## src/rtl/stopwatch_ctrl.sv

```systemverilog
// stopwatch_ctrl: run/pause/lap/clear controller for a 5-digit BCD sprint timer (M:SS:tt).
// Divides the system clock down to a centisecond tick, counts up to 9:59:99 and saturates.
// Optional lap-freeze feature is built only when STOPWATCH_LAP_EN is defined.
`timescale 1ns/1ps
module stopwatch_ctrl #(
  parameter int unsigned TICK_DIV = 250_000
) (
  input  logic       clk,
  input  logic       rst_n,
  input  logic       start_stop,
  input  logic       lap,
  input  logic       clear,
  output logic [3:0] disp_d4,
  output logic [3:0] disp_d3,
  output logic [3:0] disp_d2,
  output logic [3:0] disp_d1,
  output logic [3:0] disp_d0,
  output logic       running,
  output logic       lap_active,
  output logic       ovf,
  output logic       tick
);

  localparam int unsigned PRE_W = (TICK_DIV > 1) ? $clog2(TICK_DIV) : 1;
  localparam logic [PRE_W-1:0] PRE_LAST = PRE_W'(TICK_DIV - 1);

`ifdef STOPWATCH_LAP_EN
  typedef enum logic [1:0] {StIdle, StRun, StPaused, StLap} state_e;
`else
  typedef enum logic [1:0] {StIdle, StRun, StPaused} state_e;
`endif

  state_e           r_state;
  logic             r_running;
  logic             r_ovf;
  logic [PRE_W-1:0] r_pre;
  logic [3:0]       r_d4, r_d3, r_d2, r_d1, r_d0;

  logic             w_counting;
  logic             w_tick;
  logic             w_at_max;
  logic             w_clr;
  logic [PRE_W-1:0] w_pre_nxt;
  logic [3:0]       w_nd4, w_nd3, w_nd2, w_nd1, w_nd0;
  logic [19:0]      w_live_time;
  logic [19:0]      w_disp;

`ifdef STOPWATCH_LAP_EN
  logic [19:0]      r_lap_time;
  logic             r_lap_active;
  assign w_counting = (r_state == StRun) || (r_state == StLap);
`else
  logic             w_unused_lap;
  assign w_unused_lap = lap;
  assign w_counting   = (r_state == StRun);
`endif

  assign w_tick      = w_counting && (r_pre == PRE_LAST);
  assign w_at_max    = (r_d4 == 4'd9) && (r_d3 == 4'd5) && (r_d2 == 4'd9) &&
                       (r_d1 == 4'd9) && (r_d0 == 4'd9);
  assign w_clr       = (r_state == StPaused) && clear;
  assign w_live_time = {r_d4, r_d3, r_d2, r_d1, r_d0};

  // Prescaler next value: advance while counting, wrap on tick, zero on clear
  always_comb begin
    w_pre_nxt = r_pre;
    if (w_clr || w_tick) begin
      w_pre_nxt = '0;
    end else if (w_counting) begin
      w_pre_nxt = r_pre + 1'b1;
    end
  end

  // Time next value: full BCD ripple on tick, saturating at 9:59:99, zero on clear
  always_comb begin
    {w_nd4, w_nd3, w_nd2, w_nd1, w_nd0} = w_live_time;
    if (w_clr) begin
      {w_nd4, w_nd3, w_nd2, w_nd1, w_nd0} = '0;
    end else if (w_tick && !w_at_max) begin
      if (r_d0 != 4'd9) begin
        w_nd0 = r_d0 + 4'd1;
      end else begin
        w_nd0 = 4'd0;
        if (r_d1 != 4'd9) begin
          w_nd1 = r_d1 + 4'd1;
        end else begin
          w_nd1 = 4'd0;
          if (r_d2 != 4'd9) begin
            w_nd2 = r_d2 + 4'd1;
          end else begin
            w_nd2 = 4'd0;
            if (r_d3 != 4'd5) begin
              w_nd3 = r_d3 + 4'd1;
            end else begin
              w_nd3 = 4'd0;
              w_nd4 = r_d4 + 4'd1;
            end
          end
        end
      end
    end
  end

  // Control FSM with registered status; time and prescaler load their next values every cycle
  always_ff @(posedge clk or negedge rst_n) begin
    if (!rst_n) begin
      r_state   <= StIdle;
      r_running <= 1'b0;
      r_ovf     <= 1'b0;
      r_pre     <= '0;
      {r_d4, r_d3, r_d2, r_d1, r_d0} <= '0;
`ifdef STOPWATCH_LAP_EN
      r_lap_time   <= '0;
      r_lap_active <= 1'b0;
`endif
    end else begin
      r_pre <= w_pre_nxt;
      {r_d4, r_d3, r_d2, r_d1, r_d0} <= {w_nd4, w_nd3, w_nd2, w_nd1, w_nd0};
      unique case (r_state)
        StIdle: begin
          if (start_stop) begin
            r_state   <= StRun;
            r_running <= 1'b1;
          end
        end
        StRun: begin
          // Saturation wins over any button pressed on the same edge
          if (w_tick && w_at_max) begin
            r_state   <= StPaused;
            r_running <= 1'b0;
            r_ovf     <= 1'b1;
          end else if (start_stop) begin
            r_state   <= StPaused;
            r_running <= 1'b0;
`ifdef STOPWATCH_LAP_EN
          end else if (lap) begin
            r_state      <= StLap;
            r_lap_active <= 1'b1;
            r_lap_time   <= w_live_time;
`endif
          end
        end
`ifdef STOPWATCH_LAP_EN
        StLap: begin
          if (w_tick && w_at_max) begin
            r_state      <= StPaused;
            r_running    <= 1'b0;
            r_lap_active <= 1'b0;
            r_ovf        <= 1'b1;
          end else if (start_stop) begin
            r_state      <= StPaused;
            r_running    <= 1'b0;
            r_lap_active <= 1'b0;
          end else if (lap) begin
            r_lap_time <= w_live_time;
          end
        end
`endif
        StPaused: begin
          if (clear) begin
            r_state <= StIdle;
            r_ovf   <= 1'b0;
`ifdef STOPWATCH_LAP_EN
            r_lap_time <= '0;
`endif
          end else if (start_stop && !r_ovf) begin
            r_state   <= StRun;
            r_running <= 1'b1;
          end
        end
        default: begin
          r_state   <= StIdle;
          r_running <= 1'b0;
        end
      endcase
    end
  end

  // Display select: frozen lap time while in LAP, live time otherwise
  always_comb begin
    w_disp = w_live_time;
`ifdef STOPWATCH_LAP_EN
    if (r_state == StLap) begin
      w_disp = r_lap_time;
    end
`endif
  end

  assign {disp_d4, disp_d3, disp_d2, disp_d1, disp_d0} = w_disp;
  assign running = r_running;
  assign ovf     = r_ovf;
  assign tick    = w_tick;
`ifdef STOPWATCH_LAP_EN
  assign lap_active = r_lap_active;
`else
  assign lap_active = 1'b0;
`endif

endmodule

```

## config.mk

```make
export PLATFORM = ihp-sg13g2
export DESIGN_NAME = stopwatch_ctrl
export DESIGN_NICKNAME = d
export VERILOG_FILES = /design/src/rtl/stopwatch_ctrl.sv
export SDC_FILE = /design/constraint.sdc
export NUM_CORES = 1
export LEC_CHECK = 0
export BUFFER_PORTS_ARGS = -buffer_cell sg13g2_buf_2
export CORE_UTILIZATION = 52
export CTS_CLUSTER_SIZE = 7
export DETAILED_ROUTE_END_ITERATION = 8
export PLACE_DENSITY_LB_ADDON = 0.05
export SYNTH_ARGS = -nofsm -noshare
export SYNTH_HDL_FRONTEND = slang
export SYNTH_SLANG_ARGS = --single-unit
```

## constraint.sdc

```tcl
create_clock -name clk -period 1.3 [get_ports clk]
set_clock_uncertainty 0.2 [all_clocks]
set_input_delay 0.26 -clock clk [delete_from_list [all_inputs] [get_ports clk]]
set_output_delay 0.26 -clock clk [all_outputs]
set_load 0.05 [all_outputs]
```

======== Yosys cells after proc, flatten, opt, wreduce, memory -nomap -nowiden ========
Cells that the tools add are included.
storage, ports and cells
  word-level logic and storage cells ...... 102
  output and inout bits ................... 24
  bits of input ports ..................... 5
  flip-flop bits (word level) ............. 42
operators by class
  add/subtract/negate cells ............... 6
  equal/unequal tests ..................... 23
  muxes and demuxes ....................... 41
  reductions and logical operators ........ 23
operators by type and width
  operator                                                count
  two-way mux 4 bit                                       24
  two-way mux 18 bit                                      2
  adder 4 x 1 -> 4 bit (second input constant)            5
  adder 18 x 1 -> 18 bit (second input constant)          1
  equality test 18 bit (second input constant)            1
  equality test 4 bit (second input constant)             4
  inequality test 2 bit (second input constant)           7
  inequality test 4 bit (second input constant)           3
  two-way mux 2 bit                                       5
  logical AND 1 bit                                       9
  AND reduction 3 bit                                     3
  AND reduction 4 bit                                     2
  two-way mux 1 bit                                       7
  inequality test 3 x 2 -> 1 bit (second input constant)  2
  case mux 2 bit (3 select lines)                         1
  nonzero test 2 bit                                      3
  AND reduction 5 bit                                     1
  equality test 4 x 3 -> 1 bit (second input constant)    1
  inequality test 2 x 1 -> 1 bit (second input constant)  2
  inequality test 4 x 3 -> 1 bit (second input constant)  1
  case mux 1 bit (3 select lines)                         1
  equality test 2 x 1 -> 1 bit (second input constant)    1
  equality test 2 bit (second input constant)             1
  logical NOT 1 bit                                       2
  4 further kinds                                         4

======== Depth between registers and ports, before layout ========
Gate-level depths: netlist (run 1).
  word-level depth ........................ 9
  mapped depth ............................ 7
  depth with buffers taken out ............ 6

======== Worst setup path after synthesis (run 1) ========
OpenSTA, ideal clock, no wires.
  path type ............................... flip-flop to flip-flop
  start ................................... register r_d0[0] (netlist: disp_d0[0])
  end ..................................... register r_state[0]
  setup time .............................. 0.124 ns
  buffers on the path ..................... 1
  stages on the path, launching flop included .. 8
  path slack .............................. -0.287 ns
  arrival time ............................ 1.263 ns
  required time ........................... 0.976 ns
  period minus slack after synthesis ...... 1.587 ns
  cell sequence ........................... dfrbpq_1 nand2b_1 nor4_2 nand4_1 buf_4 nand2b_1 a21o_1 a21oi_1
between the ends
  longest elaborated chain between the ends .. 5
  elaborated cells on any way between the ends .. 7
RTL lines
  what                                                                                     line  text
  from (decl)                                                                              37    logic [3:0] r_d4, r_d3, r_d2, r_d1, r_d0;
  from (signal assigned)                                                                   118   {r_d4, r_d3, r_d2, r_d1, r_d0} <= {w_nd4, w_nd3, w_nd2, w_nd1, w_nd0};
  equality test 4 bit *                                                                    60    (r_d1 == 4'd9) && (r_d0 == 4'd9);
  logical AND 1 bit *                                                                      60
  logical AND 1 bit *                                                                      128   if (w_tick && w_at_max) begin
  inequality test 3 x 2 -> 1 bit (no source line) or two-way mux 2 bit (tied branches)     -
  AND reduction 3 bit (no source line) or case mux 2 bit (3 select lines) (tied branches)  -
  to (signal assigned)                                                                     122   r_state <= StRun;
  to (signal assigned)                                                                     129   r_state <= StPaused;
  to (signal assigned)                                                                     133   r_state <= StPaused;
  to (decl)                                                                                33    state_e r_state;
Every way passes the cells marked *; elsewhere a longest branch is shown, timed or not.
A chain may end at the register's enable or synchronous reset.

======== Final worst setup path (run 1) ========
  start ................................... register r_pre[5]
  end ..................................... register r_d0[1] (netlist: disp_d0[1])
between the ends
  longest elaborated chain between the ends .. 4
RTL lines
  what                                 line  text
  from (decl)                          36    logic [PRE_W-1:0] r_pre;
  from (signal assigned)               117   r_pre <= w_pre_nxt;
  equality test 18 bit                 58    assign w_tick = w_counting && (r_pre == PRE_LAST);
  logical AND 1 bit                    58
  logical AND 1 bit                    79    end else if (w_tick && !w_at_max) begin
  nonzero test 2 bit (no source line)  -
Every way passes these cells.

==> flow_summary.json, run 1 <==
{
  "status": "finished with violations",
  "failing_checks": "negative setup slack",
  "min-delay-path-class": "in2reg",
  "synthXorXnorAreaFrac": 0.08624,
  "initial_cell_density_of_the_core": 0.5421,
  "area_grow_syn2layout_pct": 34.45,
  "share_seq_of_total_power": 0.540,
  "static_leakage_nw": 164.3,
  "pin_count": 29,
  "synthesis.nets": 261,
  "grt_first_pass_wirelength_mm": 12.83,
  "detailedRoute.firstPassIterationCount": 4,
  "drcViolationCount": 0,
  "timing.final.max_slew_violations": 0,
  "clock_tree.buffer_depth": 2,
  "cts_max_level": 3,
  "portBuffers": 26,
  "timing.critical_path.from_type": "register",
  "hold-path-endpoint": "r_state[1]",
  "antennaDiodeCount": 0,
  "fin_ws_ns": -0.3017,
  "postPlaceCellArea_sq_mm": 0.005189,
  "numCtsBuffers": 9,
  "sw_frac_of_total": 0.2996,
  "routedWlPerCell_um": 20.32,
  "peakVddDrop_mv": 6.255,
  "core_area_sq_mm": 0.007762,
  "share_of_synthesized_area_spent_on_multiplexers": 0.01294,
  "hold_path_startpoint": "start_stop",
  "fmax_mhz": 624.3,
  "internal_power_mw": 3.146,
  "die-height_um": 125.0,
  "fin_crit_sh": 1.232,
  "share_clk_of_total_power": 0.131,
  "post_route_cells_drive_above_1_share": 0.2800,
  "yosys.area_share.simple": 0.3182,
  "drv.max_cap_violation_count": 0,
  "clk_pin_slew_ns": 0.04,
  "gpl_congestion": 0.4521,
  "synthFlopType": "sg13g2_dfrbpq_1",
  "grt_start_max_net_pins": 9,
  "tapCellCount": 0,
  "synth_cell_types": 34,
  "hold_viol": 0,
  "finalNetCount": 400,
  "most_common_library_cell_in_the_layout_ignoring_fill_and_taps": "sg13g2_buf_1",
  "via_count": 2215,
  "end_kind": "register",
  "ys_ff_latch": 42,
  "die_width_um": 125.0,
  "worst_r2r_startpoint": "r_pre[5]",
  "hold-path-cell-count": 3,
  "synth_area_sq_mm": 0.004208,
  "max_fanout_on_critical_path": 5,
  "tritoncts": "built",
  "yosysSeqAreaShare": 0.4890,
  "net-switching-power_mw": 1.346,
  "commonest_cells_after_routing_fill_and_taps_aside": "sg13g2_buf_1 (85), sg13g2_buf_2 (43), sg13g2_nor2_1 (23), sg13g2_dfrbpq_1 (23), sg13g2_inv_1 (21)",
  "routed_via_density": 5.538,
  "synth_area_per_cell_sq_um": 16.44,
  "route.antenna.remaining_nets": 0,
  "design.die.area_sq_mm": 0.01561,
  "grt_util_all_layers": 0.07257,
  "power_per_cell_area_mw_per_mm2": 794.1,
  "clock_root_buffer_master": "sg13g2_buf_4",
  "globalRouteOverflowTotal": 0,
  "final-setup-viol-count": 40,
  "dominant_combinational_cell_family_by_area_after_synthesis": "simple AND/OR/NAND/NOR gates",
  "setup_repair_after_global_routing_missed_its_margin": "true",
  "std_cell_rows": 23,
  "timing_worst_setup_path_type": "reg2reg",
  "ff2ff_path_depth": 8,
  "final_wl_mm": 8.126,
  "worstSkewPairLatency_ns": 0.23,
  "setup-tns-final_ns": -6.047,
  "timing.rr.end": "disp_d0[1]",
  "worst-slew-pin-transition_ns": 0.2649,
  "synthesis.yosys.warnings": 1,
  "timing.max_slew.rel_slack": 0.8943,
  "worstPathArrival_ns": 1.51,
  "final_area_sq_mm": 0.005657,
  "antenna_violations_before_repair": 0,
  "timing.reg2reg.setup_slack_ns": -0.30,
  "post_synth_inst_count": 256,
  "critical_path_required_ns": 1.21,
  "first_global_vias": 2174,
  "holdBufCountCts": 0,
  "combinational_cell_fraction_of_total_power": 0.329,
  "drt_first_iter_violations": 73,
  "cts_num_sinks": 42,
  "compound_gate_portion_of_the_synthesized_area": 0.05217,
  "tmin_final_ns": 1.602,
  "fanout_violations": 0,
  "place.detailed.hpwl_mm": 5.921
}
through the flow:
step	util	power [mW]	std cells	hold slack, ns	setup slack [ns]
2_1_floorplan	-	3.336	256	0.09426	-0.1777
3_3_place_gp	0.6685	3.845	367	0.07825	-0.2130
3_5_place_dp	0.6685	3.880	367	0.08881	-0.2220
4_1_cts	0.7099	4.486	394	0.03620	-0.2598
5_1_grt	0.7288	4.712	400	0.02491	-0.3474
6_report	0.7288	4.492	400	0.04653	-0.3017
worst max path at each step:
stage	start	endpoint	slack (ns)	cells after the start
floorplan	disp_d1[1]	running	-0.18	7
detailed placement	r_pre[5]	disp_d1[3]	-0.22	7
CTS	r_pre[0]	tick	-0.26	5
finish	r_pre[5]	disp_d0[1]	-0.30	8
global route	r_pre[5]	disp_d0[1]	-0.35	8
global placement	disp_d3[3]	r_state[0]	-0.21	7
worst max-delay path, stage by stage, from the launching register on:
cell             delay [ns]
sg13g2_dfrbpq_1        0.19
sg13g2_nor4_1          0.27
sg13g2_and4_2          0.27
sg13g2_buf_8           0.10
sg13g2_buf_8           0.07
sg13g2_nand3_1         0.09
sg13g2_buf_1           0.10
sg13g2_mux2_1          0.13
sg13g2_and2_1          0.08
per-layer routing:
| metal | wire length (um) | part of all wire | global-route usage |
|---|---|---|---|
| Metal2 | 4591 | 0.56 | 0.1934 |
| Metal3 | 3345 | 0.41 | 0.1066 |
| Metal4 | 185 | 0.023 | 0.001833 |
| Metal5 | 2 | 0.00025 | 0 |
synthesized netlist by cell type (3+ instances only):
master           instances  share of area
sg13g2_xnor2_1          11          0.038
sg13g2_inv_1            15          0.019
sg13g2_nor2b_1           6          0.013
sg13g2_nand4_1          10          0.026
sg13g2_a21oi_1           7          0.015
sg13g2_and4_1            9          0.031
sg13g2_xor2_1           14          0.048
sg13g2_mux2_1            3          0.013
sg13g2_nor2_1           33          0.057
sg13g2_nor4_1            7          0.018
sg13g2_nand2_1          17          0.029
sg13g2_nand3b_1          3         0.0091
sg13g2_o21ai_1          10          0.022
sg13g2_dfrbpq_1         42           0.49
sg13g2_buf_1             4         0.0069
sg13g2_and3_1            7          0.021
sg13g2_and2_1           12          0.026
sg13g2_nand3_1          13          0.028
sg13g2_nand2b_1         13          0.028
final cells by class:
| type | count | area, sq um |
|---|---|---|
| Clock buffer | 10 | 137.9 |
| Sequential cell | 42 | 2092 |
| Multi-Input combinational cell | 190 | 2081 |
| Clock inverter | 6 | 32.66 |
| Timing Repair Buffer | 136 | 1225 |
| Inverter | 15 | 81.65 |
| Tie cell | 1 | 7.258 |
| Fill cell | 383 | 2105 |
registers in the layout, indices dropped and copies added (netlist names):
| register | cells |
|---|---|
| r_pre | 18 |
| disp_d4 | 4 |
| disp_d2 | 4 |
| disp_d3 | 4 |
| disp_d1 | 4 |
| r_state | 2 |
| running | 1 |
| ovf | 1 |
| disp_d0 | 4 |
power groups by stage:
stage	Sequential [mW]	Clock, mW	Combinational, mW
after floorplan	2.80	0	0.539
after global placement	2.43	0	1.42
after detailed placement	2.44	0	1.44
after CTS	2.42	0.601	1.46
after global routing	2.44	0.649	1.62
final	2.43	0.590	1.48
cells by family (layout without fill, tap and decap cells):
logic type / count (synthesis) / count (layout)
and+or+nand+nor: 140 / 140
DFF: 42 / 42
xor gates and xnor gates: 25 / 25
buffers and inverters: 23 / 167
AOI/OAI and AO/OA: 22 / 22
muxes: 3 / 3
other: 1 / 1
what timing repair did:
| item | CTS | global route |
|---|---|---|
| endpoints found under the hold margin | 0 | 0 |
| setup endpoints to repair | 39 | 40 |
| gates cloned | 0 | 0 |
| setup buffers | 11 | 8 |
| gates resized for setup | 18 | 21 |
| pin swaps | 24 | 24 |
(Power assumes the default switching activity.)
==> run 2: changes to the inputs <==
SKIP_CTS_REPAIR_TIMING = 1   (was not set)
==> flow_summary.json, run 2 (synthesis results as in run 1) <==
{
  "antennaDiodeCount": 0,
  "pin_count": 29,
  "initial_cell_density_of_the_core": 0.5421,
  "fanout_violations": 0,
  "timing_worst_setup_path_type": "reg2out",
  "route.antenna.remaining_nets": 0,
  "share_clk_of_total_power": 0.131,
  "timing.critical_path.from_type": "register",
  "antenna_violations_before_repair": 0,
  "routed_via_density": 5.494,
  "gpl_congestion": 0.4521,
  "detailedRoute.firstPassIterationCount": 4,
  "area_grow_syn2layout_pct": 32.82,
  "fmax_mhz": 643.3,
  "worst-slew-pin-transition_ns": 0.2148,
  "timing.max_slew.rel_slack": 0.9143,
  "critical_path_required_ns": 0.84,
  "net-switching-power_mw": 1.330,
  "power_per_cell_area_mw_per_mm2": 802.9,
  "pre_cts_ws_ns": -0.2220,
  "peakVddDrop_mv": 7.664,
  "cts_max_level": 3,
  "fin_crit_sh": 1.196,
  "routedWlPerCell_um": 20.11,
  "portBuffers": 26,
  "placedCellCount": 367,
  "flip_flop_count_of_the_largest_register_after_layout": 18,
  "globalRouteOverflowTotal": 0,
  "clock_tree.buffer_depth": 2,
  "die-height_um": 125.0,
  "place.detailed.hpwl_mm": 5.921,
  "hold_viol": 0,
  "failing_checks": "negative setup slack",
  "setup-tns-final_ns": -5.069,
  "cts_num_sinks": 42,
  "tmin_final_ns": 1.554,
  "drv.max_cap_violation_count": 0,
  "drcViolationCount": 0,
  "min-delay-path-class": "in2reg",
  "grt_util_all_layers": 0.06988,
  "post-route-util": 0.7200,
  "tritoncts": "built",
  "numCtsBuffers": 9,
  "via_count": 2159,
  "die_width_um": 125.0,
  "post_route_cells_drive_above_1_share": 0.2748,
  "drt_first_iter_violations": 88,
  "commonest_cells_after_routing_fill_and_taps_aside": "sg13g2_buf_1 (83), sg13g2_buf_2 (40), sg13g2_nor2_1 (23)",
  "totalPowerFinal_mw": 4.487,
  "design.die.area_sq_mm": 0.01561,
  "sw_frac_of_total": 0.2965,
  "grt_first_pass_wirelength_mm": 12.33,
  "max_fanout_on_critical_path": 7,
  "tapCellCount": 0,
  "fin_ws_ns": -0.2545,
  "std_cell_rows": 23,
  "internal_power_mw": 3.156,
  "timing.final.max_slew_violations": 0,
  "timing.reg2reg.setup_slack_ns": -0.24,
  "worstPathArrival_ns": 1.09,
  "static_leakage_nw": 167.6,
  "final-setup-viol-count": 34,
  "final_wl_mm": 7.904,
  "largest-register": "r_pre",
  "status": "finished with violations",
  "worstSkewPairLatency_ns": 0.23,
  "most_common_library_cell_in_the_layout_ignoring_fill_and_taps": "sg13g2_buf_1",
  "clk_pin_slew_ns": 0.04,
  "share_seq_of_total_power": 0.541,
  "clock_root_buffer_master": "sg13g2_buf_4",
  "grt_start_max_net_pins": 9,
  "combinational_cell_fraction_of_total_power": 0.328,
  "core_area_sq_mm": 0.007762,
  "setup_repair_after_global_routing_missed_its_margin": "true",
  "end_kind": "output pin",
  "layoutNonFillerInstCount": 393,
  "first_global_vias": 2128,
  "finalNetCount": 393
}
[run 2: changes by cell type in the layout (fill, tap and decap cells not counted), sizes merged]
cell | before | now
buf | 146 | 139
[run 2: cell type report]
cell class | count | area [sq um]
inverters | 15 | 81.65
multi-input cells | 190 | 2099
clock inverters | 6 | 32.66
tie cells | 1 | 7.258
clock buffers | 10 | 137.9
repair buffers | 129 | 1136
flip-flops and latches | 42 | 2094
fillers | 386 | 2174
[run 2: per-layer routing]
metal / wire [um] / track usage
Metal5: 0 / 0
Metal3: 3278 / 0.1066
Metal4: 287 / 0.001833
Metal2: 4338 / 0.1809
[run 2: final timing paths]
check / end / start / depth (start not counted)
worst max-delay path: tick / r_pre[0] / 5
worst min-delay path: r_state[1] / start_stop / 3
worst max register to register: disp_d3[1] / r_pre[0] / 7
worst min register to register: running / running / 2
max in group asynchronous: running / rst_n / 2
min in group asynchronous: r_pre[9] / rst_n / 1
[run 2: through the flow]
stage               hold slack, ns  area [sq um]
global placement           0.07825          5189
CTS                        0.03624          5360
global route               0.02449          5588
finish                     0.04730          5588
detailed placement         0.08881          5189
floorplan                  0.09426          4293
[run 2: critical path, cell delays in order, from the launching register on]
cell and delay, ns:
sg13g2_dfrbpq_2 0.20, sg13g2_and4_1 0.17, sg13g2_and2_2 0.11, sg13g2_and4_2 0.22, sg13g2_buf_8 0.10, sg13g2_buf_16 0.07
[run 2: power groups by stage]
stage / clock network (mW) / registers (mW) / logic (mW)
3_5_place_dp: 0 / 2.44 / 1.44
2_1_floorplan: 0 / 2.80 / 0.539
5_1_grt: 0.648 / 2.45 / 1.62
6_report: 0.586 / 2.43 / 1.47
4_1_cts: 0.601 / 2.42 / 1.45
3_3_place_gp: 0 / 2.43 / 1.42
==> run 3: changes to the inputs <==
ABC_AREA = 1   (was not set)
==> flow_summary.json, run 3 <==
{
  "gpl_congestion": 0.4877,
  "clock_tree.buffer_depth": 2,
  "sw_frac_of_total": 0.3398,
  "share_clk_of_total_power": 0.116,
  "synthesis.yosys.warnings": 1,
  "power_per_cell_area_mw_per_mm2": 911.7,
  "static_leakage_nw": 138.9,
  "combinational_cell_fraction_of_total_power": 0.401,
  "yosys.area.top_type_share": 0.5088,
  "most_common_library_cell_in_the_layout_ignoring_fill_and_taps": "sg13g2_buf_1",
  "commonest_cells_after_routing_fill_and_taps_aside": "sg13g2_buf_1 (87), sg13g2_inv_1 (37), sg13g2_buf_2 (37)",
  "min-delay-path-class": "in2async",
  "tritoncts": "built",
  "numCtsBuffers": 9,
  "timing.rr.end": "disp_d2[1]",
  "crit_chain": "nand2_2 > nor3_2 > nand3_1 > buf_2 > a21oi_2 > nand2b_1 > nand2_2 > buf_2 > inv_2 > nor2_2 > nor2_2 > nor2_2",
  "antennaDiodeCount": 0,
  "clock_root_buffer_master": "sg13g2_buf_4",
  "cts_num_sinks": 42,
  "postPlaceCellArea_sq_mm": 0.005097,
  "share_seq_of_total_power": 0.483,
  "totalPowerFinal_mw": 5.092,
  "final_wl_mm": 7.938,
  "drt_first_iter_violations": 81,
  "die_width_um": 123.2,
  "critical_path_required_ns": 1.21,
  "max_fanout_on_critical_path": 5,
  "internal_power_mw": 3.361,
  "synthFlopType": "sg13g2_dfrbpq_1",
  "design.die.area_sq_mm": 0.01518,
  "tapCellCount": 0,
  "clk_pin_slew_ns": 0.05,
  "fanout_violations": 0,
  "largest-register": "r_pre",
  "tmin_final_ns": 1.571,
  "status": "finished with violations",
  "drv.max_cap_violation_count": 0,
  "crit_path_top_delay_cell": "sg13g2_dfrbpq_2",
  "finalNetCount": 423,
  "timing.critical_path.from_type": "register",
  "worstSkewPairLatency_ns": 0.23,
  "filler_cell_count": 348,
  "timing.reg2reg.setup_slack_ns": -0.27,
  "timing.final.max_slew_violations": 0,
  "worst_r2r_startpoint": "r_pre[1]",
  "detailedRoute.firstPassIterationCount": 4,
  "drcViolationCount": 0,
  "crit_top_cell": "sg13g2_nor2_2",
  "post_route_cells_drive_above_1_share": 0.3191,
  "worst-slew-pin-transition_ns": 0.1843,
  "peakVddDrop_mv": 9.461,
  "routedWlPerCell_um": 18.77,
  "area_grow_syn2layout_pct": 38.09,
  "failing_checks": "negative setup slack",
  "ys_ff_latch": 42,
  "globalRouteOverflowTotal": 0,
  "worstPathArrival_ns": 1.48,
  "timing.max_slew.rel_slack": 0.9265,
  "final-setup-viol-count": 39,
  "placedCellCount": 395,
  "fin_crit_sh": 1.209,
  "std_cell_rows": 22,
  "route.antenna.remaining_nets": 0,
  "initial_cell_density_of_the_core": 0.5537,
  "post_synth_inst_count": 278,
  "end_kind": "register",
  "synth.top_cells.by_area": "sg13g2_dfrbpq_1 (51%), sg13g2_nand2_1 (7.0%), sg13g2_nor2_1 (5.7%)",
  "fmax_mhz": 636.4,
  "via_count": 2248,
  "final_area_sq_mm": 0.005585,
  "timing_worst_setup_path_type": "reg2reg",
  "flip_flop_count_of_the_largest_register_after_layout": 18,
  "hold_viol": 0,
  "first_global_vias": 2233,
  "worst_hold_slack_ns": 0.08320,
  "fin_ws_ns": -0.2714,
  "net-switching-power_mw": 1.730,
  "routed_via_density": 5.314,
  "pre_cts_ws_ns": -0.2715,
  "portBuffers": 26,
  "ys_top_cells_by_count": "sg13g2_dfrbpq_1 (42), sg13g2_inv_1 (42), sg13g2_nand2_1 (39)",
  "ff2ff_path_depth": 12,
  "pin_count": 29,
  "grt_start_max_net_pins": 9,
  "setup_repair_after_global_routing_missed_its_margin": "true",
  "die-height_um": 123.2,
  "layoutNonFillerInstCount": 423,
  "cts_max_level": 3,
  "synth_area_sq_mm": 0.004044,
  "place.detailed.hpwl_mm": 5.842,
  "core_area_sq_mm": 0.007305,
  "crit_path_max_incr_delay_ns": 0.20,
  "synthesis.nets": 283,
  "synth_area_per_cell_sq_um": 14.55,
  "antenna_violations_before_repair": 0,
  "synth_top_area_cell": "sg13g2_dfrbpq_1",
  "synth_cell_types": 28,
  "yosysSeqAreaShare": 0.5088,
  "grt_first_pass_wirelength_mm": 12.41,
  "grt_util_all_layers": 0.07125
}
[run 3: cell types whose count changed after synthesis, sizes merged, moves of 5 or more]
| cell | before | now |
|---|---|---|
| and3 | 7 | 1 |
| a21oi | 7 | 23 |
| and4 | 10 | 0 |
| nand4 | 10 | 3 |
| xor2 | 14 | 2 |
| nand2 | 17 | 44 |
| o21ai | 10 | 19 |
| and2 | 13 | 1 |
| inv | 15 | 43 |
| nor4 | 8 | 3 |
| nor3 | 2 | 15 |
| buf | 8 | 3 |
[run 3: logic make-up (layout without fill, tap and decap cells)]
group                     Yosys count  in the layout  share of synthesized area
buffers and inverters              46            191                    0.06640
DFF                                42             42                     0.5088
AOI/OAI and AO/OA                  45             45                     0.1041
and+or+nand+nor                   135            135                     0.2867
xor gates and xnor gates            9              9                    0.03230
other                               1              1                   0.001795
[run 3: worst max-delay path by stage]
stage,start,end,slack (ns),cells past startpoint
2_1_floorplan,r_state[0],r_pre[17],-0.20,12
3_3_place_gp,r_pre[12],disp_d3[0],-0.21,11
3_5_place_dp,r_pre[0],r_pre[17],-0.27,9
4_1_cts,r_pre[12],tick,-0.35,9
5_1_grt,r_pre[1],disp_d2[1],-0.36,12
6_report,r_pre[1],disp_d2[1],-0.27,12
[run 3: metrics by stage]
| stage | util | TNS, ns |
|---|---|---|
| after global routing | 0.7645 | -9.766 |
| final | 0.7645 | -6.012 |
| after global placement | 0.6977 | -4.837 |
| after floorplan | - | -4.640 |
| after CTS | 0.7211 | -6.974 |
| after detailed placement | 0.6977 | -6.003 |
[run 3: worst max-delay path: cells and delay by family, from the launching register on]
kind            cells  cell delay, ns
simple gates        8            0.71
buf+inv             3            0.24
flops               1            0.20
compound gates      1            0.11
[run 3: metal layers]
layer / vias to the layer above / share of wire / global-route usage / wire length, um
Metal1: 1220 / - / - / -
Metal2: 990 / 0.55 / 0.1782 / 4357
Metal3: 38 / 0.43 / 0.1147 / 3385
Metal4: 0 / 0.025 / 0 / 196
Metal5: - / 0 / 0 / 0
[run 3: final cells by class]
cell class	count	area, sq um	share of cell area
Inverter	43	266.7	0.04776
Sequential cell	42	2087	0.3736
Clock inverter	6	32.66	0.005848
Timing Repair Buffer	132	1163	0.2083
Multi-Input combinational cell	189	1891	0.3385
Tie cell	1	7.258	0.001300
Clock buffer	10	137.9	0.02469
[run 3: power groups by stage]
stage | sequential [mW] | combinational (mW) | clock, mW
2_1_floorplan | 2.94 | 0.653 | 0
3_3_place_gp | 2.47 | 1.78 | 0
3_5_place_dp | 2.48 | 1.83 | 0
4_1_cts | 2.45 | 1.84 | 0.598
5_1_grt | 2.49 | 2.23 | 0.654
6_report | 2.46 | 2.04 | 0.590
